==> src/rtl/arbitro_divisor.sv <==
// -----------------------------------------------------------------------------
// arbitro_divisor
//   Round-robin arbiter and sequencer sharing one Divisor_Algoritmico among
//   N_REQ requesters. The granted requester's operands are latched and the
//   divider is started with a one-cycle Start pulse. Coc/Res come back with a
//   per-requester Valid pulse. A zero divisor is answered locally, because the
//   divider never terminates when Den = 0.
//
//   The divider's RSTa must be driven from ~RST. A reset mid-job abandons the
//   job: no Valid is produced, and the requester has to request again.
//
// Parameters
//   tamanyo : operand/result width, must match the divider
//   N_REQ   : number of requesters, 2..16
//
// Ports
//   CLK, RST        : clock, synchronous active-high reset
//   Req             : request level per requester
//   NumIn, DenIn    : packed operands, requester i at [i*tamanyo +: tamanyo]
//   Ack             : one-cycle pulse, that requester's operands captured
//   Valid           : one-cycle pulse, CocOut/ResOut/DivZero belong to it
//   CocOut, ResOut  : quotient / remainder, held until the next Valid
//   DivZero         : qualifies Valid, divisor was zero
//   Busy            : high whenever a job is in progress
//   DivStart        : to divider Start
//   DivNum, DivDen  : to divider Num / Den
//   DivCoc, DivRes  : from divider Coc / Res
//   DivDone         : from divider Done
// -----------------------------------------------------------------------------
module arbitro_divisor #(
  parameter int tamanyo = 32,
  parameter int N_REQ   = 4
) (
  input  logic                       CLK,
  input  logic                       RST,
  input  logic [N_REQ-1:0]           Req,
  input  logic [N_REQ*tamanyo-1:0]   NumIn,
  input  logic [N_REQ*tamanyo-1:0]   DenIn,
  output logic [N_REQ-1:0]           Ack,
  output logic [N_REQ-1:0]           Valid,
  output logic [tamanyo-1:0]         CocOut,
  output logic [tamanyo-1:0]         ResOut,
  output logic                       DivZero,
  output logic                       Busy,
  output logic                       DivStart,
  output logic [tamanyo-1:0]         DivNum,
  output logic [tamanyo-1:0]         DivDen,
  input  logic [tamanyo-1:0]         DivCoc,
  input  logic [tamanyo-1:0]         DivRes,
  input  logic                       DivDone
);

  localparam int PW  = $clog2(N_REQ);
  localparam int PW1 = PW + 1;

  typedef enum logic [2:0] {
    ST_IDLE  = 3'd0,
    ST_ISSUE = 3'd1,
    ST_WAIT  = 3'd2,
    ST_ZERO  = 3'd3,
    ST_DONE  = 3'd4
  } state_t;

  state_t             r_state;
  state_t             w_state_nxt;
  logic [PW-1:0]      r_ptr;
  logic [PW-1:0]      w_ptr_nxt;
  logic [PW-1:0]      r_gnt;
  logic [PW-1:0]      w_gnt_nxt;
  logic [PW-1:0]      w_pick;
  logic [PW-1:0]      w_gnt_inc;
  logic               w_any_req;
  logic [tamanyo-1:0] w_sel_num;
  logic [tamanyo-1:0] w_sel_den;
  logic [tamanyo-1:0] w_num_arr [N_REQ];
  logic [tamanyo-1:0] w_den_arr [N_REQ];

  logic [N_REQ-1:0]   w_ack_nxt;
  logic [N_REQ-1:0]   w_valid_nxt;
  logic [tamanyo-1:0] w_coc_nxt;
  logic [tamanyo-1:0] w_res_nxt;
  logic [tamanyo-1:0] w_num_nxt;
  logic [tamanyo-1:0] w_den_nxt;
  logic               w_dz_nxt;
  logic               w_start_nxt;
  logic               w_busy_nxt;

  // First requesting index at or after ptr, wrapping; ptr itself if none.
  function automatic logic [PW-1:0] f_rr_pick(
    input logic [N_REQ-1:0] req,
    input logic [PW-1:0]    ptr
  );
    logic [PW-1:0]  pick;
    logic           found;
    logic [PW1-1:0] idx;
    pick  = ptr;
    found = 1'b0;
    for (int k = 0; k < N_REQ; k++) begin
      idx = {1'b0, ptr} + PW1'(k);
      if (idx >= PW1'(N_REQ)) begin
        idx = idx - PW1'(N_REQ);
      end
      if (!found && req[idx[PW-1:0]]) begin
        pick  = idx[PW-1:0];
        found = 1'b1;
      end
    end
    return pick;
  endfunction

  for (genvar gi = 0; gi < N_REQ; gi++) begin : g_unpack
    assign w_num_arr[gi] = NumIn[gi*tamanyo +: tamanyo];
    assign w_den_arr[gi] = DenIn[gi*tamanyo +: tamanyo];
  end

  assign w_any_req = |Req;
  assign w_pick    = f_rr_pick(Req, r_ptr);
  assign w_sel_num = w_num_arr[w_pick];
  assign w_sel_den = w_den_arr[w_pick];
  assign w_gnt_inc = (r_gnt == PW'(N_REQ - 1)) ? '0 : r_gnt + PW'(1);

  // Next-state and next-output logic; held registers default to their value.
  always_comb begin
    w_state_nxt = r_state;
    w_ptr_nxt   = r_ptr;
    w_gnt_nxt   = r_gnt;
    w_ack_nxt   = '0;
    w_valid_nxt = '0;
    w_start_nxt = 1'b0;
    w_num_nxt   = DivNum;
    w_den_nxt   = DivDen;
    w_coc_nxt   = CocOut;
    w_res_nxt   = ResOut;
    w_dz_nxt    = DivZero;
    case (r_state)
      ST_IDLE: begin
        if (w_any_req) begin
          w_gnt_nxt = w_pick;
          w_num_nxt = w_sel_num;
          w_den_nxt = w_sel_den;
          w_ack_nxt = N_REQ'(1) << w_pick;
          // Start is registered, so it is raised here to be high during ISSUE.
          if (w_sel_den == {tamanyo{1'b0}}) begin
            w_state_nxt = ST_ZERO;
          end else begin
            w_state_nxt = ST_ISSUE;
            w_start_nxt = 1'b1;
          end
        end else begin
          w_state_nxt = ST_IDLE;
        end
      end
      ST_ISSUE: begin
        w_state_nxt = ST_WAIT;
      end
      ST_WAIT: begin
        if (DivDone) begin
          w_coc_nxt   = DivCoc;
          w_res_nxt   = DivRes;
          w_dz_nxt    = 1'b0;
          w_valid_nxt = N_REQ'(1) << r_gnt;
          w_state_nxt = ST_DONE;
        end else begin
          w_state_nxt = ST_WAIT;
        end
      end
      ST_ZERO: begin
        w_coc_nxt   = {tamanyo{1'b1}};
        w_res_nxt   = DivNum;
        w_dz_nxt    = 1'b1;
        w_valid_nxt = N_REQ'(1) << r_gnt;
        w_state_nxt = ST_DONE;
      end
      ST_DONE: begin
        w_ptr_nxt   = w_gnt_inc;
        w_state_nxt = ST_IDLE;
      end
      default: begin
        w_state_nxt = ST_IDLE;
      end
    endcase
    w_busy_nxt = (w_state_nxt != ST_IDLE);
  end

  // State, pointer and output registers; RST overrides every transition.
  always_ff @(posedge CLK) begin
    if (RST) begin
      r_state  <= ST_IDLE;
      r_ptr    <= '0;
      r_gnt    <= '0;
      Ack      <= '0;
      Valid    <= '0;
      DivStart <= 1'b0;
      Busy     <= 1'b0;
      DivZero  <= 1'b0;
      CocOut   <= '0;
      ResOut   <= '0;
      DivNum   <= '0;
      DivDen   <= '0;
    end else begin
      r_state  <= w_state_nxt;
      r_ptr    <= w_ptr_nxt;
      r_gnt    <= w_gnt_nxt;
      Ack      <= w_ack_nxt;
      Valid    <= w_valid_nxt;
      DivStart <= w_start_nxt;
      Busy     <= w_busy_nxt;
      DivZero  <= w_dz_nxt;
      CocOut   <= w_coc_nxt;
      ResOut   <= w_res_nxt;
      DivNum   <= w_num_nxt;
      DivDen   <= w_den_nxt;
    end
  end

endmodule

==> config.mk <==
export PLATFORM = asap7
export DESIGN_NAME = arbitro_divisor
export DESIGN_NICKNAME = d
export VERILOG_FILES = /design/src/rtl/arbitro_divisor.sv
export SDC_FILE = /design/constraint.sdc
export NUM_CORES = 1
export LEC_CHECK = 0
export BUFFER_PORTS_ARGS = -buffer_cell BUFx2_ASAP7_75t_R
export CORE_ASPECT_RATIO = 0.7
export CORE_MARGIN = 1
export CORE_UTILIZATION = 45
export CORNER = WC
export CTS_CLUSTER_DIAMETER = 40
export DETAILED_ROUTE_END_ITERATION = 10
export GPL_TIMING_DRIVEN = 0
export PLACE_DENSITY = 0.85
export SLEW_MARGIN = 5
export SYNTH_ARGS = -nofsm -noshare
export SYNTH_HDL_FRONTEND = slang
export SYNTH_SLANG_ARGS = --single-unit
==> constraint.sdc <==
# times in ps, capacitances in fF
create_clock -name CLK -period 530 [get_ports CLK]
set_clock_uncertainty 5 [all_clocks]
set_input_delay 79.5 -clock CLK [delete_from_list [all_inputs] [get_ports CLK]]
set_output_delay 79.5 -clock CLK [all_outputs]
set_load 5 [all_outputs]
==> results of run 1 <==
## critical path, stage by stage, from the launching register on
cell	delay, ps
DFFHQNx1	103
OR3x1	53
OA211x2	66
OR2x6	56
BUFx12f	35
AO221x1	53
AO22x1	42
OR5x1	78
OR4x1	70
AND2x2	41
## kinds of logic (layout without fill, tap and decap cells)
| family | after synthesis | in the layout | share of synthesized area [%] |
|---|---|---|---|
| AOI/OAI and AO/OA | 390 | 391 | 36.51 |
| buffers and inverters | 335 | 820 | 15.46 |
| and+or+nand+nor | 230 | 231 | 15.50 |
| DFF | 146 | 146 | 32.41 |
| xor gates and xnor gates | 1 | 1 | 0.1221 |
## worst max-delay path by stage
| stage | startpoint | to |
|---|---|---|
| floorplan | r_ptr[1]$_SDFFE_PP0P_ | r_state[1]$_SDFF_PP0_ |
| global placement | Req[0] | r_state[1]$_SDFF_PP0_ |
| detailed placement | Req[0] | r_state[1]$_SDFF_PP0_ |
| CTS | r_ptr[1]$_SDFFE_PP0P_ | r_state[1]$_SDFF_PP0_ |
| global route | r_ptr[1]$_SDFFE_PP0P_ | DivStart$_SDFF_PP0_ |
| finish | r_ptr[1]$_SDFFE_PP0P_ | DivStart$_SDFF_PP0_ |
## through the flow
stage          TNS (ps)  cells  power, mW
6_report          -1263   1693     0.9557
5_1_grt           -1618   1693     0.9795
4_1_cts           -1302   1713     0.9517
3_5_place_dp      -3547   1669     0.6790
3_3_place_gp      -3351   1669     0.6762
2_1_floorplan    -562.2   1102     0.5764
## per-layer routing
| layer | track usage, % | wire [um] |
|---|---|---|
| M4 | 7.991 | 810 |
| M7 | 0 | 0 |
| M5 | 5.745 | 312 |
| M2 | 33.42 | 1620 |
| M6 | 0 | 3 |
| M3 | 25.28 | 1869 |
## state kept, by name, indices dropped and copies added, names as in the netlist
signal,count
r_gnt,2
DivNum,32
CocOut,32
ResOut,32
r_state,3
DivDen,32
r_ptr,2
Busy,1
Valid,4
DivStart,1
DivZero,1
Ack,4
## timing repair
item                                   CTS  global route
setup endpoints to repair               39            34
gates cloned                             4             3
hold buffers                             1             0
gates resized for setup                 37            65
pin swaps                                6            18
endpoints found under the hold margin    3             0
setup buffers                            8             7
## where the power goes
part,total (mW),internal [mW],switching (mW)
clock network,0.273,0.151,0.123
registers,0.323,0.307,0.0152
logic,0.359,0.173,0.185
total,0.956,0.631,0.322
## layout make-up
type | instances | area (um^2) | area share (%)
Multi-Input combinational cell | 623 | 70.13 | 38.96
Sequential cell | 146 | 42.57 | 23.65
Timing Repair Buffer | 484 | 36.68 | 20.38
Buffer | 154 | 13.41 | 7.451
Inverter | 150 | 6.561 | 3.645
Clock buffer | 20 | 4.359 | 2.422
Clock inverter | 12 | 3.266 | 1.814
Tap cell | 104 | 3.033 | 1.685
## cell usage after synthesis (all sizes together)
cell type  instances
AO221             80
AO21              83
XOR2               1
OA21              37
AOI221             1
NOR2               2
OAI22              1
OA211            102
OR3               36
OR5                4
AND2             133
AO22              12
OA22               8
NAND2             40
AND3               8
AOI21              1
OAI21              1
AO33              24
INV              150
AOI211            32
NOR3               1
DFFHQN           146
AO32               8
OR2                3
BUF              185
OR4                3
==> results.cfg, run 1 <==
[sta]
fin_crit_sh_pct = 116.0
relSlewSlack_pct = 68.96
rsz0062_at_grt = true
finalSetupViolCount = 33
timing.hold.ws_ps = 10.93
report.final.slew_viol_count = 0
max_freq_mhz = 1627
min_period_ps = 614.8
hold_viol = 0
worstMarginPinSlew_ps = 99.32
setup_slack_ps = -84.78

[global_routing]
grt_pass1_wl_um = 6632
grt_pass1_vias = 12140
grt_usage_pct = 14.65
grt_start_max_net_pins = 17
grt.overflow.total = 0

[logic_synthesis]
synthCells = 1102
yosysSeqAreaShare_pct = 32.41
synth.cell_area_um2 = 131.4
synth_seq_cells = 146
ys_types = 28
yosysTopAreaCell = DFFHQNx1
syn_avg_cell_area_um2 = 0.1192
synth_fp_nets = 1429
yosys.area.top_type_share_pct = 32.41
ys_top_cells_by_area = DFFHQNx1, BUFx2, OA211x2
yosysWarnings = 1

[setup_path]
crit_path_end_kind = register
reg2reg_slack_ps = -85
reg2regPathDepth = 9
arrival_ps = 727
crit_path_start_kind = register
crit_type = reg -> reg
r2r_end = DivStart$_SDFF_PP0_
crit_fanout = 10
r2r_start = r_ptr[1]$_SDFFE_PP0P_
cp.required_ps = 642

[placement]
io_buffer_count = 463
hpwl_um = 3723
place_area_um2 = 168.4
gp_congestion = 0.6245
place_ws_ps = -116.2

[power_and_ir_drop]
p_leak_nw = 2349
irDropWorstVdd_uv = 2368
powerDensity_nw_per_um2 = 5309

[job]
max-cap-violations = 0

[routing]
drt_iter0_drc = 430
drc_errors = 0
detail_route.wl_per_cell_um = 2.727
via_per_inst = 7.739
wl_um = 4617
vias = 13100
dr.pass1.iters = 4
ant_nets = 0

[cts]
root_buffer = BUFx4
cts_tree = done
cts_num_sinks = 146
cts_made_buffers = 17
clk_latency_ps = 125
htree_levels = 4
clock_path_buffers = 2
clk_pin_slew_ps = 24

[final_layout]
fillers = 1488
layout_common_cells = BUFx2, INVx1, DFFHQNx1, AND2x2, OA211x2
n_antenna_cell = 0
fin_area_um2 = 180.0
syn2layout_area_growth_pct = 37.05
fin_nets = 1903
fin_util_pct = 62.98
final_common_cell = BUFx2
drive_gt1_share_pct = 61.80

[outcome]
violations = negative setup slack
status = finished with violations

[die]
die_area_um2 = 365.3
std_cell_rows = 52
start_util_pct = 45.95
pin_count = 466
die_h_um = 16.29
core-area_um2 = 285.8
die_w_um = 22.42

[min_path]
min_from = DivDone
min_path_cells = 4
hold_path.class = in -> reg
min_to = r_state[1]$_SDFF_PP0_
Power figures use the tool's default switching activity.
==> run 2, diff against run 1 <==
- CORE_UTILIZATION: 45 -> 50
- PLACE_DENSITY: 0.85 -> 0.89
- clock period: 530 -> 570 ps (I/O delays scaled with it)
==> run 2 against run 1 <==
Effect of this change: critical endpoint is now r_state[1]$_SDFF_PP0_; largest power group unchanged; setup slack improved by 50 ps; the flow still finishes with violations (negative setup slack); cell count rose by 0.59%; largest cell class unchanged; critical path depth is 2 higher.
==> results.cfg, run 2 (synthesized netlist as in run 1, its figures left out) <==
[sta]
max_freq_mhz = 1654
fin_crit_sh_pct = 106.1
rsz0062_at_grt = true
hold_viol = 0
finalSetupViolCount = 2
worstMarginPinSlew_ps = 110.2
timing.hold.ws_ps = 15.56
relSlewSlack_pct = 65.58
setup_slack_ps = -34.71
setup_tns_ps = -64.28
report.final.slew_viol_count = 0
min_period_ps = 604.7

[setup_path]
r2r_start = r_ptr[0]$_SDFFE_PP0P_
cpMaxStageDelayCell = DFFHQNx1
crit_chain = BUFx6f > NOR3x1 > OR3x1 > BUFx6f > OAI21x1 > BUFx3 > AO221x1 > AO22x1 > OR5x1 > OR4x1 > OAI22x1
path_delay_family = simple AND/OR/NAND/NOR gates
startpoint = r_ptr[0]$_SDFFE_PP0P_
crit_top_cell = BUFx6f
reg2reg_slack_ps = -35
crit_path_end_kind = register
path_buf_inv = 3
arrival_ps = 704
crit_fanout = 9
crit_type = reg -> reg
cp.required_ps = 670
critPathMaxStageDelay_ps = 83
crit_path_start_kind = register

[routing]
drc_errors = 0
drt_iter0_drc = 403
detail_route.wl_per_cell_um = 2.625
ant_nets = 0
via_per_inst = 7.682
m3WireLength_um = 1783
dr.pass1.iters = 4
drt-m2-wl_um = 1502
wl_um = 4470
vias = 13080
m4WireLength_um = 875

[cts]
clk_latency_ps = 125
cts_tree = done
cts_made_buffers = 17
clk_pin_slew_ps = 31
clock_path_buffers = 2
cts_num_sinks = 146
root_buffer = BUFx4
htree_levels = 4

[min_path]
min_from = DivRes[9]
hold_path.class = in -> reg

[placement]
gp_congestion = 0.6135
io_buffer_count = 463
hpwl_um = 3670
place_area_um2 = 168.1
place_ws_ps = -80.07

[outcome]
violations = negative setup slack
status = finished with violations

[power_and_ir_drop]
powerDensity_nw_per_um2 = 4943
irDropWorstVdd_uv = 2538
p_leak_nw = 2270

[final_layout]
final_common_cell = BUFx2
drive_gt1_share_pct = 62.06
n_antenna_cell = 0
syn2layout_area_growth_pct = 34.98
fin_nets = 1919
fin_area_um2 = 177.3
layout_common_cells = BUFx2, INVx1, DFFHQNx1, AND2x2, OA211x2

[global_routing]
grt_pass1_wl_um = 6527
grt.overflow.total = 0
grt_usage_pct = 15.75
grt_start_max_net_pins = 20
grt_pass1_vias = 12020

[job]
max-cap-violations = 0

[die]
die_w_um = 21.37
std_cell_rows = 49
start_util_pct = 51.36
die_area_um2 = 332.5
pin_count = 466
core-area_um2 = 255.8
die_h_um = 15.56
## run 2: tightest hold or removal path, stage by stage
cell and delay (ps):
BUFx2 24, NAND2x1 15, OA211x2 34, AOI211x1 14
## run 2: worst paths after layout
| check | to | cells after the start |
|---|---|---|
| setup / recovery | r_state[1]$_SDFF_PP0_ | 11 |
| hold / removal | ResOut[9]$_SDFFE_PP0P_ | 4 |
| setup reg to reg | r_state[1]$_SDFF_PP0_ | 11 |
| hold reg to reg | ResOut[21]$_SDFFE_PP0P_ | 1 |
## run 2: report_power, final
group,total [mW],switching [mW],internal (mW)
logic,0.329,0.170,0.157
registers,0.300,0.0138,0.286
clock network,0.248,0.129,0.119
total,0.876,0.313,0.561
## run 2: through the flow
stage | util [%] | instances | power (mW)
after floorplan | - | 1102 | 0.5355
after global placement | 65.72 | 1663 | 0.6265
after detailed placement | 65.72 | 1663 | 0.6299
after CTS | 69.27 | 1703 | 0.8740
after global routing | 69.32 | 1703 | 0.8979
final | 69.32 | 1703 | 0.8763
## run 2: repair_timing
item / 4_1_cts / 5_1_grt
hold buffers: 1 / 0
setup buffers: 5 / 0
endpoints found under the hold margin: 3 / 0
setup endpoints to repair: 35 / 29
gates cloned: 3 / 0
resized for setup: 30 / 6
pin swaps: 1 / 1
## run 2: routing by layer
| layer | up-vias | global-route usage, % |
|---|---|---|
| M1 | 4822 | - |
| M6 | 0 | 0 |
| M5 | 2 | 6.467 |
| M7 | - | 0 |
| M2 | 6518 | 35.94 |
| M3 | 1438 | 26.72 |
| M4 | 302 | 8.921 |
## run 2: final cells by class
cell class | count | area [um^2]
Fill cell | 1313 | 78.47
Inverter | 150 | 6.561
Multi-Input combinational cell | 622 | 68.82
Clock buffer | 17 | 3.368
Buffer | 184 | 14.30
Timing Repair Buffer | 471 | 34.44
Clock inverter | 15 | 4.374
Tap cell | 98 | 2.858
Sequential cell | 146 | 42.57
==> run 3, diff against run 2 <==
- PLACE_DENSITY: 0.89 -> 0.84
==> run 3 against run 2 <==
Effect of this change: critical path depth up 1; wire length up 0.25%; sequential cell count unchanged; hold slack worse by 2.8 ps; cell count about the same; register-to-register slack about the same; sequential power about the same; first-iteration DRC count up 15%; global-route usage about the same; via count down 0.83%; the flow still finishes with violations (negative setup slack); clock-buffer cell count up 1.
==> results.cfg, run 3 (synthesized netlist as in run 1, its figures left out) <==
[setup_path]
crit_type = reg -> reg
crit_top_cell = BUFx6f
worst-path-stages = 12
cpMaxStageDelayCell = DFFHQNx1
cp.required_ps = 666
reg2reg_slack_ps = -36
crit_path_start_kind = register
crit_chain = BUFx6f > NOR3x1 > OR3x1 > BUFx6f > OA21x2 > BUFx6f > BUFx6f > AO21x1 > OA22x2 > OR5x1 > OR4x1 > OAI22x1
critPathMaxStageDelay_ps = 81
crit_fanout = 11
arrival_ps = 702
crit_path_end_kind = register
path_delay_family = simple AND/OR/NAND/NOR gates
reg2regPathDepth = 12
path_buf_inv = 4

[die]
die_h_um = 15.56
core-area_um2 = 255.8
pin_count = 466
die_w_um = 21.37
std_cell_rows = 49
start_util_pct = 51.36
die_area_um2 = 332.5

[placement]
io_buffer_count = 463
gp_congestion = 0.6462
place_area_um2 = 168.1
hpwl_um = 3679
place_inst = 1663

[sta]
setup_slack_ps = -36.00
rsz0062_at_grt = true
fin_crit_sh_pct = 106.3
min_period_ps = 606.0
report.final.slew_viol_count = 0
relSlewSlack_pct = 65.19
hold_viol = 0
max_freq_mhz = 1650
setup_tns_ps = -66.91
finalSetupViolCount = 2
worstMarginPinSlew_ps = 111.4

[global_routing]
grt.overflow.total = 0
grt_pass1_vias = 11940
grt_start_max_net_pins = 19
grt_usage_pct = 15.78
grt_pass1_wl_um = 6527

[job]
max-cap-violations = 0

[routing]
drc_errors = 0
drt_iter0_drc = 462
ant_nets = 0
detail_route.wl_per_cell_um = 2.633
via_per_inst = 7.622
wl_um = 4481
dr.pass1.iters = 5
vias = 12970

[power_and_ir_drop]
finalPower_mw = 0.8831
p_leak_nw = 2268
powerDensity_nw_per_um2 = 4983
irDropWorstVdd_uv = 2312

[cts]
cts_tree = done
clk_latency_ps = 127
cts_num_sinks = 146
clk_pin_slew_ps = 28
htree_levels = 4
clock_path_buffers = 2
root_buffer = BUFx4
cts_made_buffers = 17

[outcome]
violations = negative setup slack
status = finished with violations

[final_layout]
fin_area_um2 = 177.2
drive_gt1_share_pct = 62.03
n_antenna_cell = 0
layout_common_cells = BUFx2, INVx1, DFFHQNx1, AND2x2, OA211x2
syn2layout_area_growth_pct = 34.92
fillers = 1388
fin_nets = 1918
final_common_cell = BUFx2
instances_no_fill = 1702

[min_path]
hold_path.class = in -> reg
min_path_cells = 4
[run 3: cell count changes in the layout (fill, tap and decap cells not counted), sizes merged]
cell	delta
INV	-1
[run 3: path summary, 6_finish.rpt]
kind	startpoint	endpoint
setup / recovery	r_ptr[0]$_SDFFE_PP0P_	r_state[1]$_SDFF_PP0_
hold / removal	DivDone	r_state[1]$_SDFF_PP0_
setup reg to reg	r_ptr[0]$_SDFFE_PP0P_	r_state[1]$_SDFF_PP0_
hold reg to reg	ResOut[19]$_SDFFE_PP0P_	ResOut[19]$_SDFFE_PP0P_
[run 3: through the flow]
step	hold slack (ps)	util, %	setup slack [ps]
3_3_place_gp	80.41	65.72	-90.54
2_1_floorplan	77.47	-	2.788
6_report	12.80	69.29	-36.00
4_1_cts	11.23	69.18	-32.88
5_1_grt	7.658	69.29	-57.34
3_5_place_dp	79.70	65.72	-89.81
[run 3: power breakdown]
group | internal [mW] | leakage, nW | switching [mW]
clock network | 0.130 | 117 | 0.125
registers | 0.286 | 396 | 0.0137
logic | 0.156 | 1750 | 0.170
total | 0.572 | 2270 | 0.309
[run 3: final cells by class]
| cell class | count | area, um^2 | area share (%) |
|---|---|---|---|
| Clock buffer | 18 | 3.805 | 2.147 |
| Timing Repair Buffer | 469 | 34.20 | 19.30 |
| Multi-Input combinational cell | 622 | 68.82 | 38.83 |
| Inverter | 150 | 6.561 | 3.702 |
| Clock inverter | 14 | 4.082 | 2.304 |
| Tap cell | 98 | 2.858 | 1.613 |
| Buffer | 185 | 14.32 | 8.079 |
| Sequential cell | 146 | 42.57 | 24.02 |
[run 3: per-layer routing]
layer  wire [um]  up-vias  track usage (%)
M4           856      292            9.856
M3          1796     1341            26.87
M2          1518     6516            34.91
M5           309        4            6.614
M1             -     4820                -
M6             0        0                0
M7             0        -                0
[run 3: repair_timing]
item	CTS	global route
cloned	2	0
hold endpoints to repair	3	0
resized for setup	25	5
setup buffers	2	2
hold buffers	1	0
setup endpoints to repair	35	28
pin swaps	2	1
[run 3: worst reg2reg max path, delay by kind of cell (launching register included)]
family | cells | stage delay [ps]
AOI/OAI and AO/OA | 4 | 139
buffers and inverters | 4 | 145
DFF | 1 | 81
and+or+nand+nor | 4 | 211
